`src/rtl/multi_reaction_timer.sv`:
```
// Multi-player reaction timer: LFSR go-delay, BCD millisecond counter, winner/foul detection.
// Optional best-time tracking is enabled by defining MULTI_REACTION_BEST_TIME_EN.
module multi_reaction_timer #(
    parameter int NUM_PLAYERS  = 2,
    parameter int NUM_DIGITS   = 4,
    parameter int TICKS_PER_MS = 100000,
    parameter int MIN_DELAY_MS = 1000,
    parameter int RAND_BITS    = 11,
    localparam int WIN_W       = (NUM_PLAYERS > 1) ? $clog2(NUM_PLAYERS) : 1
) (
    input  logic                      clk,
    input  logic                      RESET_N,
    input  logic                      start,
    input  logic [NUM_PLAYERS-1:0]    enter,
    output logic                      led_r,
    output logic                      led_g,
    output logic                      led_b,
    output logic [4*NUM_DIGITS-1:0]   digits,
    output logic [WIN_W-1:0]          winner,
    output logic                      timeout,
    output logic                      foul,
`ifdef MULTI_REACTION_BEST_TIME_EN
    output logic [4*NUM_DIGITS-1:0]   best_digits,
    output logic                      new_best,
`endif
    output logic                      rs_en
);

    localparam int DW = $clog2(MIN_DELAY_MS + (2 ** RAND_BITS)) + 1;
    localparam int TW = (TICKS_PER_MS > 1) ? $clog2(TICKS_PER_MS) : 1;

    typedef enum logic [2:0] {S_IDLE, S_WAIT, S_GO, S_DONE, S_FOUL} state_t;

    // LED pattern {r,g,b} shown while in a given state
    function automatic logic [2:0] led_code(input state_t s);
        case (s)
            S_IDLE:  led_code = 3'b001;
            S_WAIT:  led_code = 3'b100;
            S_GO:    led_code = 3'b010;
            S_DONE:  led_code = 3'b011;
            S_FOUL:  led_code = 3'b101;
            default: led_code = 3'b001;
        endcase
    endfunction

    function automatic logic [WIN_W-1:0] lowest_idx(input logic [NUM_PLAYERS-1:0] v);
        lowest_idx = '0;
        for (int i = NUM_PLAYERS - 1; i >= 0; i--) begin
            if (v[i]) lowest_idx = WIN_W'(i);
        end
    endfunction

    function automatic logic [4*NUM_DIGITS-1:0] bcd_inc(input logic [4*NUM_DIGITS-1:0] d);
        logic carry;
        bcd_inc = d;
        carry   = 1'b1;
        for (int i = 0; i < NUM_DIGITS; i++) begin
            if (carry) begin
                if (d[4*i +: 4] == 4'd9) begin
                    bcd_inc[4*i +: 4] = 4'd0;
                end else begin
                    bcd_inc[4*i +: 4] = d[4*i +: 4] + 4'd1;
                    carry = 1'b0;
                end
            end
        end
    endfunction

    function automatic logic all_nines(input logic [4*NUM_DIGITS-1:0] d);
        all_nines = 1'b1;
        for (int i = 0; i < NUM_DIGITS; i++) begin
            if (d[4*i +: 4] != 4'd9) all_nines = 1'b0;
        end
    endfunction

    state_t                   r_state;
    logic                     r_start_q, r_start_edge;
    logic [NUM_PLAYERS-1:0]   r_enter_q, r_enter_edge;
    logic [15:0]              r_lfsr;
    logic [TW-1:0]            r_tick;
    logic [DW-1:0]            r_delay;
    logic [4*NUM_DIGITS-1:0]  r_digits;
    logic [WIN_W-1:0]         r_winner;
    logic                     r_timeout, r_foul, r_rs_en;
    logic                     r_led_r, r_led_g, r_led_b;
`ifdef MULTI_REACTION_BEST_TIME_EN
    logic [4*NUM_DIGITS-1:0]  r_best;
    logic                     r_new_best;
`endif

    logic w_strobe, w_any_enter, w_fb;
    assign w_strobe    = (r_tick == TW'(TICKS_PER_MS - 1));
    assign w_any_enter = |r_enter_edge;
    assign w_fb        = r_lfsr[15] ^ r_lfsr[13] ^ r_lfsr[12] ^ r_lfsr[10];

    // Button edge detection and free-running LFSR
    always_ff @(posedge clk or negedge RESET_N) begin
        if (!RESET_N) begin
            r_start_q    <= 1'b0;
            r_start_edge <= 1'b0;
            r_enter_q    <= '0;
            r_enter_edge <= '0;
            r_lfsr       <= 16'hACE1;
        end else begin
            r_start_q    <= start;
            r_start_edge <= start & ~r_start_q;
            r_enter_q    <= enter;
            r_enter_edge <= enter & ~r_enter_q;
            r_lfsr       <= {r_lfsr[14:0], w_fb};
        end
    end

    // Game FSM with registered outputs; the tick counter restarts on every state change
    always_ff @(posedge clk or negedge RESET_N) begin
        if (!RESET_N) begin
            r_state   <= S_IDLE;
            r_tick    <= '0;
            r_delay   <= '0;
            r_digits  <= '0;
            r_winner  <= '0;
            r_timeout <= 1'b0;
            r_foul    <= 1'b0;
            r_rs_en   <= 1'b0;
            {r_led_r, r_led_g, r_led_b} <= 3'b001;
`ifdef MULTI_REACTION_BEST_TIME_EN
            r_best     <= {NUM_DIGITS{4'd9}};
            r_new_best <= 1'b0;
`endif
        end else begin
`ifdef MULTI_REACTION_BEST_TIME_EN
            r_new_best <= 1'b0;
`endif
            r_tick <= w_strobe ? '0 : r_tick + TW'(1'b1);
            case (r_state)
                S_IDLE, S_DONE, S_FOUL: begin
                    if (r_start_edge) begin
                        r_state   <= S_WAIT;
                        r_tick    <= '0;
                        r_delay   <= DW'(MIN_DELAY_MS) + DW'(r_lfsr[RAND_BITS-1:0]);
                        r_digits  <= '0;
                        r_winner  <= '0;
                        r_timeout <= 1'b0;
                        r_foul    <= 1'b0;
                        r_rs_en   <= 1'b0;
                        {r_led_r, r_led_g, r_led_b} <= led_code(S_WAIT);
                    end
                end
                S_WAIT: begin
                    if (w_any_enter) begin
                        r_state  <= S_FOUL;
                        r_tick   <= '0;
                        r_winner <= lowest_idx(r_enter_edge);
                        r_foul   <= 1'b1;
                        {r_led_r, r_led_g, r_led_b} <= led_code(S_FOUL);
                    end else if (w_strobe) begin
                        if (r_delay <= DW'(1'b1)) begin
                            r_state <= S_GO;
                            r_tick  <= '0;
                            {r_led_r, r_led_g, r_led_b} <= led_code(S_GO);
                        end else begin
                            r_delay <= r_delay - DW'(1'b1);
                        end
                    end
                end
                S_GO: begin
                    // A press on a strobe cycle wins over the increment
                    if (w_any_enter) begin
                        r_state  <= S_DONE;
                        r_tick   <= '0;
                        r_winner <= lowest_idx(r_enter_edge);
                        r_rs_en  <= 1'b1;
                        {r_led_r, r_led_g, r_led_b} <= led_code(S_DONE);
`ifdef MULTI_REACTION_BEST_TIME_EN
                        if (r_digits < r_best) begin
                            r_best     <= r_digits;
                            r_new_best <= 1'b1;
                        end
`endif
                    end else if (w_strobe) begin
                        if (all_nines(r_digits)) begin
                            r_state   <= S_DONE;
                            r_tick    <= '0;
                            r_timeout <= 1'b1;
                            r_rs_en   <= 1'b1;
                            {r_led_r, r_led_g, r_led_b} <= led_code(S_DONE);
                        end else begin
                            r_digits <= bcd_inc(r_digits);
                        end
                    end
                end
                default: begin
                    r_state <= S_IDLE;
                    r_tick  <= '0;
                    {r_led_r, r_led_g, r_led_b} <= led_code(S_IDLE);
                end
            endcase
        end
    end

    assign led_r   = r_led_r;
    assign led_g   = r_led_g;
    assign led_b   = r_led_b;
    assign digits  = r_digits;
    assign winner  = r_winner;
    assign timeout = r_timeout;
    assign foul    = r_foul;
    assign rs_en   = r_rs_en;
`ifdef MULTI_REACTION_BEST_TIME_EN
    assign best_digits = r_best;
    assign new_best    = r_new_best;
`endif

endmodule

```
`config.mk`:
```
export PLATFORM = ihp-sg13g2
export DESIGN_NAME = multi_reaction_timer
export DESIGN_NICKNAME = d
export VERILOG_FILES = /design/src/rtl/multi_reaction_timer.sv
export SDC_FILE = /design/constraint.sdc
export NUM_CORES = 1
export LEC_CHECK = 0
export BUFFER_PORTS_ARGS = -buffer_cell sg13g2_buf_2
export CORE_MARGIN = 17
export CORE_UTILIZATION = 35
export CTS_CLUSTER_SIZE = 5
export DETAILED_ROUTE_END_ITERATION = 7
export SYNTH_ARGS = -nofsm -noshare
export SYNTH_HDL_FRONTEND = slang
export SYNTH_SLANG_ARGS = --single-unit
```
`constraint.sdc`:
```
create_clock -name clk -period 1.9 [get_ports clk]
set_input_delay 0 -clock clk [delete_from_list [all_inputs] [get_ports clk]]
set_output_delay 0 -clock clk [all_outputs]
set_load 0.03 [all_outputs]
```
### Yosys cells after proc, flatten, opt, wreduce, memory -nomap -nowiden

Cells that the tools add are included.
W data, S select, Z words.

| storage, ports and cells | value |
|---|---|
| flip-flop bits (word level) | 78 |
| bits of input ports | 5 |
| output and inout bits | 23 |

| operators by class | value |
|---|---|
| add/subtract/negate cells | 7 |
| magnitude comparators | 1 |
| eq/ne operators | 30 |
| mux-type cells | 84 |
| bitwise logic cells | 7 |
| reductions and logical operators | 17 |

Operators by type and width:

| kind | number |
|---|---|
| $mux W17 | 8 |
| $mux W16 | 4 |
| $mux W13 | 4 |
| $pmux W17 S3 | 1 |
| $mux W1 | 43 |
| $pmux W16 S2 | 1 |
| $mux W4 | 7 |
| $pmux W13 S2 | 1 |
| $ne A2 B2 Y1 const B | 12 |
| $mux W3 | 7 |
| $reduce_and A5 Y1 | 4 |
| $reduce_and A6 Y1 | 3 |
| $add A17 B1 Y17 const B | 1 |
| $eq A17 B17 Y1 const B | 1 |
| $add A4 B1 Y4 const B | 4 |
| $eq A4 B4 Y1 const B | 4 |
| $ne A4 B4 Y1 const B | 4 |
| $le A13 B1 Y1 const B | 1 |
| $sub A13 B1 Y13 const B | 1 |
| $add A10 B11 Y12 const A | 1 |
| $ne A3 B3 Y1 const B | 4 |
| $pmux W1 S3 | 3 |
| $pmux W3 S3 | 1 |
| $pmux W1 S2 | 4 |
| other kinds (15) | 22 |

### Logic depth before layout (Yosys ltp)

Gate-level depths: netlist of the first run.

| logic depth | value |
|---|---|
| depth in word-level cells | 27 |
| depth in mapped cells | 9 |

### Least setup slack after synthesis of the first run

No wires, ideal clock.

| path | value |
|---|---|
| path type | reg2reg |
| start | register r_digits[4] (netlist: digits[4]) |
| end | register r_digits[14] (netlist: digits[14]) |
| library setup time | 0.129 ns |
| arrival time | 1.452 ns |
| setup slack | 0.319 ns |
| cell stages (with the launch flop) | 9 |
| buffers on the path | 1 |
| clock period less this slack | 1.581 ns |
| cell sequence | dfrbpq_1 > nor2b_1 > nand4_1 > or2_1 > a221oi_1 > a22oi_1 > buf_4 > or4_1 > o21ai_1 |

| on the way | value |
|---|---|
| word-level cells in the longest chain between the ends | 14 |
| elaborated cells between the ends (all ways) | 22 |
| those cells by class | eq/ne (4); mux (17); reduce/logical (1) |

Ends and longest elaborated chain:

| what | RTL line | text |
|---|---|---|
| from (decl) | 82 | `logic [4*NUM_DIGITS-1:0] r_digits;` |
| from (signal assigned) | 187 | `r_digits <= bcd_inc(r_digits);` |
| $eq A4 B4 Y1 | 59 | `if (d[4*i +: 4] == 4'd9) begin` |
| $mux W1 | 59 |  |
| $mux W1 | 58 | `if (carry) begin` |
| $mux W1 | 180 | `if (all_nines(r_digits)) begin` |
| $mux W1 | 179 | `end else if (w_strobe) begin` |
| $mux W1 | 167 | `if (w_any_enter) begin` |
| $mux W1 | 134 | `case (r_state)` |
| $mux W1 | 58 |  |
| $mux W1 | 180 |  |
| $mux W1 | 179 |  |
| $mux W1 | 167 |  |
| $mux W1 | 134 |  |
| $ne A2 B2 Y1 (no line) | -- |  |
| $reduce_and A6 Y1 (no line) * | -- |  |

Every way passes the cells marked *; elsewhere a longest branch is shown, timed or not. The select of a mux whose other input is x is not followed.
A chain may end at the register's enable or synchronous reset.

### Worst setup path in the final report of the first run

| path | value |
|---|---|
| start | register r_digits[4] (netlist: digits[4]) |
| end | register r_digits[11] (netlist: digits[11]) |

| on the way | value |
|---|---|
| word-level cells in the longest chain between the ends | 9 |
| elaborated cells between the ends (all ways) | 17 |
| those cells by class | eq/ne (4); mux (12); reduce/logical (1) |

Ends and longest elaborated chain:

| what | RTL line |
|---|---|
| $eq A4 B4 Y1 or $ne A4 B4 Y1 (tied branches) | 59, 72 |
| $mux W1, on equally long branches | 59, 72 |
| $mux W1, on equally long branches | 58, 72 |
| $mux W1, on equally long branches | 180, 72 |
| $mux W1 | 179 |
| $mux W1 | 167 |
| $mux W1 | 134 |
| $ne A2 B2 Y1 (no line) | -- |
| $reduce_and A6 Y1 (no line) * | -- |

Marked as above.

==> out/qor.csv, run 1 <==
stage,metric,value,unit
run_status,status,"complete, but fails checks",
run_status,failed_checks,fanout limit,
layout,finalNetCount,507,
synthesis,synth_cell_types,31,
drt,route.antenna.remaining_nets,0,
setup_path,start_kind,register,
global_route,overflow,0,
floorplanning,tap_cells,0,
timing,drv_fanout,1,
place,dp_hpwl,9.05,mm
floorplanning,dieWidth,175,um
setup_path,critPathMaxStageDelay,260,ps
timing,fmax,561,MHz
drt,drt_iter0_drc,178,
drt,drc,0,
clock_tree,clockBufferDepth,2,
layout,fillCellCount,1179,
timing,finalHoldViolCount,0,
drt,route.vias.total,3205,
power,netSwitchingPower,1.35,mW
global_route,grt_pass1_vias,3274,
setup_path,crit_chain,nor2b_1 -> nand4_1 -> or2_1 -> a221oi_1 -> a22oi_1 -> buf_1 -> or3_1 -> a21oi_1,
setup_path,worstReg2RegEnd,digits[11]$_DFFE_PN0P_,
setup_path,critical_path_class,register to register,
setup_path,regToRegStartpoint,digits[4]$_DFFE_PN0P_,
min_path,holdPathStages,2,
floorplanning,die_y,175,um
clock_tree,cts.sinks,77,
drt,vias_per_cell,6.37,
place,dp.cells,479,
clock_tree,insertion_delay,290,ps
clock_tree,cts_made_buffers,17,
power,p_leak,725,nW
floorplanning,start_util,36.4,%
synthesis,ys_seq_area_share,53.9,%
place,port_buffers,27,
timing,clock_skew,3.66,ps
power,p_sw_share,24.6,%
layout,drive_gt1_share,10.3,%
floorplanning,core-area,0.0192,mm2
layout,fin_cells,503,
setup_path,crit_path_end_kind,register,
synthesis,synth-main-ff-cell,dfrbpq_1,
clock_tree,path_clk_slew,30,ps
min_path,min_path_type,primary input to register,
global_route,grt_usage,5.65,%
setup_path,required,2070,ps
power,ir_worst_vdd,0.00883,V
power,power_density,664,mW/mm2
power,power_frac_clock,32.8,%
clock_tree,cts_tree,done,
layout,syn2layout_area_growth,17.9,%
global_route,grt_pass1_wl,20.3,mm
power,p_seq_share,48.2,%
layout,diodes,0,
timing,setup_viol_count_final,0,
setup_path,crit_arrival,1950,ps
timing,worst_pin_slew,445,ps
timing,rsz0062_at_grt,no,
floorplanning,die_area,0.0308,mm2
layout,mostFrequentLayoutCells,"dfrbpq_1 (77), o21ai_1 (56), inv_1 (38)",
min_path,holdCritStartpoint,enter[0],
clock_tree,h-tree-depth,4,
clock_tree,cts_root_buf,buf_8,
synthesis,synth_area,0.00700,mm2
synthesis,synth_cells,426,
timing,fin_setup_tns,0,ps
layout,final_common_cell,dfrbpq_1,
synthesis,ys.warnings.count,1,
setup_path,critPathMaxFanout,8,
timing,fin_crit,1780,ps
timing,fin_crit_sh,93.9,%
setup_path,cp_slowest_cell,nand4_1,
clock_tree,cts_setup_buffers,0,
synthesis,syn_nets,431,
power,p_total,5.48,mW
drt,dr.pass1.iters,4,
drt,routed_wl,12.1,mm
floorplanning,fp-row-count,36,
timing,slew_headroom,82.2,%
floorplanning,pin_count,28,
job,drv_cap,0,
timing,slew_viol_final,0,
setup_path,reg2reg_slack,120,ps
synthesis,synth_seq_cells,77,
min_path,min_to,r_enter_q[0]$_DFF_PN0_,
drt,post_drt_wl_per_cell,24.1,um
global_route,antenna_found_initial,0,
place,place_congestion,0.459,
power,intPower,4.13,mW
clock_tree,post_cts_resized,0,
setup_path,reg2reg_depth,8,
power,combPwrFrac,19.0,%
global_route,grt_max_degree,17,
synthesis,syn_avg_cell_area,16.4,um2
cell usage after synthesis (3+ instances only):
cell type / n / area (um2)
a22oi_1: 7 / 75.9
or4_1: 3 / 43.5
nor2_1: 37 / 269
a21oi_1: 34 / 308
nor3_1: 10 / 90.7
nor2b_1: 12 / 109
o21ai_1: 56 / 508
nor4_1: 7 / 76.2
or3_1: 8 / 102
nand2b_1: 14 / 127
inv_1: 35 / 191
nand2_1: 31 / 225
a21o_1: 6 / 76.2
or2_1: 9 / 81.6
nand3_1: 15 / 136
xnor2_1: 13 / 189
nand4_1: 11 / 120
buf_1: 7 / 50.8
and2_1: 8 / 72.6
dfrbpq_1: 77 / 3770
xor2_1: 11 / 160
worst max-delay path: cells and delay by family (launching register included):
| family | cells | cell delay, ps |
|---|---|---|
| buffers and inverters | 1 | 180 |
| AO/OA/AOI/OAI | 3 | 450 |
| AND/OR/NAND/NOR | 4 | 770 |
| flip-flops | 1 | 250 |
through the flow:
stage          hold WS [ps]  setup slack (ps)  cell area (um2)  utilization (%)
2_1_floorplan          32.2               319             7000                -
5_1_grt                 172              9.88             8250             43.0
3_5_place_dp            100               191             7420             38.6
4_1_cts                 170               172             8250             43.0
6_report                178               116             8250             43.0
3_3_place_gp           98.4               240             7420             38.6
worst max path at each step:
stage               cells past startpoint  slack (ps)             startpoint                     end
floorplan                               8         320  digits[4]$_DFFE_PN0P_  digits[14]$_DFFE_PN0P_
global placement                        8         240  digits[4]$_DFFE_PN0P_  digits[10]$_DFFE_PN0P_
detailed placement                      8         190  digits[4]$_DFFE_PN0P_   digits[9]$_DFFE_PN0P_
CTS                                     8         170  digits[4]$_DFFE_PN0P_   digits[9]$_DFFE_PN0P_
global route                            8          10  digits[4]$_DFFE_PN0P_  digits[10]$_DFFE_PN0P_
finish                                  8         120  digits[4]$_DFFE_PN0P_  digits[11]$_DFFE_PN0P_
registers in the layout, indices dropped and copies added, names as in the netlist:
| signal | count |
|---|---|
| r_tick | 17 |
| digits | 16 |
| r_lfsr | 16 |
| r_delay | 13 |
| r_state | 3 |
| r_enter_edge | 2 |
| r_enter_q | 2 |
| foul | 1 |
| led_b | 1 |
| led_r | 1 |
| r_start_edge | 1 |
| r_start_q | 1 |
| rs_en | 1 |
| timeout | 1 |
| winner | 1 |
layout make-up:
cell class	instances	area [um2]	share of cell area, %
clock buffers	17	749	9.08
clock inverters	3	16.3	0.198
inverters	35	191	2.31
multi-input cells	303	2940	35.6
flip-flops and latches	77	3770	45.7
repair buffers	68	586	7.10
power groups by stage:
stage	combinational, mW	clock [mW]	sequential (mW)
global placement	1.00	0	2.66
finish	1.04	1.80	2.64
floorplan	0.688	0	2.66
CTS	1.04	1.83	2.64
global route	1.16	1.90	2.67
detailed placement	1.02	0	2.66
kinds of logic (layout without fill, tap and decap cells):
logic type	Yosys count	in the layout	synth area share, %
XOR/XNOR	24	24	4.98
flip-flops	77	77	53.9
AO/OA/AOI/OAI	104	104	14.0
multiplexers	2	2	0.519
buffers and inverters	46	123	4.12
AND/OR/NAND/NOR	173	173	22.4
what timing repair did:
action / 4_1_cts / 5_1_grt
endpoints found under the setup margin: 0 / 0
endpoints found under the hold margin: 10 / 0
hold buffers: 4 / 0
layer usage:
layer	global-route usage (%)	routed length, um
Metal5	0	0
Metal4	0	183
Metal3	8.85	5460
Metal2	14.4	6490
(Power assumes the default switching activity.)
==> run 2, diff against run 1 <==
--- a/config.mk
+++ b/config.mk
@@ -7,9 +7,10 @@
 export LEC_CHECK = 0
 export BUFFER_PORTS_ARGS = -buffer_cell sg13g2_buf_2
 export CORE_MARGIN = 17
-export CORE_UTILIZATION = 35
+export CORE_UTILIZATION = 45
 export CTS_CLUSTER_SIZE = 5
 export DETAILED_ROUTE_END_ITERATION = 7
+export PLACE_DENSITY_LB_ADDON = 0.25
 export SYNTH_ARGS = -nofsm -noshare
 export SYNTH_HDL_FRONTEND = slang
 export SYNTH_SLANG_ARGS = --single-unit
==> run 2 against run 1 <==
Combinational power about the same. Setup slack improved by 93 ps. Worst hold slack got worse by 47 ps. Critical path type unchanged. Power decreased by 14%. Wire length decreased by 4.1%. Sequential share of layout area increased by 2.0 points. Global-route usage increased by 0.76 points. The flow still finishes with violations (fanout limit).
==> out/qor.csv, run 2 (synthesized netlist as in run 1, its figures left out) <==
stage,metric,value,unit,change
setup_path,regToRegStartpoint,digits[4]$_DFFE_PN0P_,,
setup_path,worstReg2RegEnd,digits[14]$_DFFE_PN0P_,,
setup_path,start_kind,register,,
global_route,grt_usage,6.42,%,+0.76 points
layout,syn2layout_area_growth,13.0,%,
clock_tree,h-tree-depth,4,,unchanged
clock_tree,cts_setup_buffers,0,,unchanged
power,p_leak,485,nW,-33%
timing,clock_skew,3.83,ps,+0.167 ps
setup_path,crit_path_end_kind,register,,
floorplanning,start_util,46.5,%,+10 points
place,dp_hpwl,8.79,mm,-2.9%
clock_tree,post_cts_resized,0,,unchanged
floorplanning,fp-row-count,32,,-11%
setup_path,required,2110,ps,+40 ps
min_path,min_to,r_enter_q[1]$_DFF_PN0_,,
power,power_density,597,mW/mm2,-10%
job,drv_cap,0,,unchanged
setup_path,critical_path_class,register to register,,
layout,final_common_cell,dfrbpq_1,,
drt,dr.pass1.iters,4,,unchanged
clock_tree,path_clk_slew,30,ps,about the same
layout,finalNetCount,510,,+0.59%
timing,slew_viol_final,0,,unchanged
clock_tree,cts.sinks,77,,unchanged
timing,rsz0062_at_grt,no,,
place,dpl_cell_area,0.00744,mm2,+0.20%
drt,top_layer,Metal4,,
timing,worst_pin_slew,480,ps,+34.9 ps
timing,fin_crit_sh,89.0,%,-4.9 points
setup_path,critPathMaxFanout,7,,-1
drt,routed_wl,11.6,mm,-4.1%
layout,top_register,r_tick,,
floorplanning,core-area,0.0150,mm2,-22%
drt,post_drt_wl_per_cell,23.0,um,-4.7%
clock_tree,cts_root_buf,buf_4,,
layout,drive_gt1_share,9.49,%,-0.85 points
setup_path,reg2reg_slack,210,ps,+90 ps
layout,largest_register_ffs,17,,unchanged
setup_path,reg2reg_depth,8,,unchanged
global_route,antenna_found_initial,0,,unchanged
power,ir_worst_vdd,0.0120,V,+36%
drt,vias_per_cell,6.30,,-1.2%
min_path,min_path_type,primary input to register,,
global_route,overflow,0,,unchanged
clock_tree,insertion_delay,340,ps,+50 ps
timing,hold_slack,131,ps,-47.2 ps
clock_tree,cts_made_buffers,17,,unchanged
setup_path,crit_arrival,1900,ps,-50 ps
run_status,status,"complete, but fails checks",,
floorplanning,die_area,0.0252,mm2,-18%
timing,fmax,591,MHz,+5.5%
timing,fin_setup_tns,0,ps,unchanged
drt,metal2Wirelength,6.00,mm,-7.6%
drt,drc,0,,unchanged
drt,dr_wl_metal4,234,um,+28%
run_status,failed_checks,fanout limit,,
timing,setup_viol_count_final,0,,unchanged
drt,drt_iter0_drc,138,,-22%
place,port_buffers,27,,unchanged
min_path,holdCritStartpoint,enter[1],,
min_path,holdPathStages,2,,unchanged
floorplanning,die_y,159,um,-9.5%
drt,route.antenna.remaining_nets,0,,unchanged
place,place_congestion,0.478,,+4.1%
timing,drv_fanout,1,,unchanged
global_route,grt_max_degree,17,,unchanged
drt,route.vias.total,3186,,-0.59%
global_route,grt_pass1_vias,3254,,-0.61%
floorplanning,dieWidth,159,um,-9.5%
clock_tree,cts_tree,done,,
drt,wl_metal3,5.40,mm,-1.2%
global_route,grt_pass1_wl,19.1,mm,-5.6%
floorplanning,pin_count,28,,unchanged
timing,fin_crit,1690,ps,-92.8 ps
layout,post-route-cell-area,0.00791,mm2,-4.2%
layout,diodes,0,,unchanged
timing,slew_headroom,80.8,%,-1.4 points
clock_tree,clockBufferDepth,2,,unchanged
layout,mostFrequentLayoutCells,"dfrbpq_1 (77), o21ai_1 (56), buf_1 (40)",,
timing,finalHoldViolCount,0,,unchanged
floorplanning,tap_cells,0,,unchanged
## run 2: cell count changes in the layout (fill, tap and decap cells not counted)
cell    before  now
buf_4        0    1
buf_2       31   27
buf_16      16    0
buf_1       33   40
buf_8        1   16
## run 2: repair_timing
action | in CTS | in global routing
setup endpoints to repair | 0 | 0
hold buffers | 4 | 0
hold endpoints to repair | 9 | 0
## run 2: cell type report
cell class / instances / area (um2)
clock buffers: 17 / 392
clock inverters: 3 / 16.3
fillers: 843 / 7130
inverters: 35 / 191
multi-input cells: 303 / 2940
flip-flops and latches: 77 / 3770
repair buffers: 71 / 601
## run 2: where the power goes
group	total (mW)	internal [mW]	switching (mW)
registers	2.63	2.49	0.133
logic	1.04	0.377	0.665
clock network	1.05	0.639	0.414
## run 2: how the worst max path moves through the flow
stage,from,to,slack [ps],depth (start not counted)
after floorplan,digits[4]$_DFFE_PN0P_,digits[14]$_DFFE_PN0P_,320,8
after detailed placement,digits[8]$_DFFE_PN0P_,digits[14]$_DFFE_PN0P_,230,8
after CTS,digits[8]$_DFFE_PN0P_,digits[14]$_DFFE_PN0P_,210,8
after global routing,digits[4]$_DFFE_PN0P_,digits[14]$_DFFE_PN0P_,60,8
after global placement,digits[4]$_DFFE_PN0P_,digits[14]$_DFFE_PN0P_,260,8
final,digits[4]$_DFFE_PN0P_,digits[14]$_DFFE_PN0P_,210,8
## run 2: stage by stage
step                total power [mW]  utilization [%]  setup slack [ps]  cells
floorplan                       3.35                -               319    426
global placement                3.67             49.4               265    482
detailed placement              3.68             49.4               232    482
CTS                             4.75             52.6               208    506
global route                    4.97             52.6              59.0    506
finish                          4.72             52.6               209    506
## run 2: critical path, stage by stage, from the launching register on
cell	delay, ps
dfrbpq_1	240
nor2b_1	170
nand4_1	230
or2_1	160
a221oi_1	150
a22oi_1	180
buf_1	180
or4_1	210
o21ai_1	40
## run 2: layer usage
| layer | track usage [%] | up-vias |
|---|---|---|
| Metal5 | 0 | - |
| Metal4 | 0.0178 | 0 |
| Metal3 | 10.8 | 55 |
| Metal2 | 15.4 | 1447 |
| Metal1 | - | 1684 |
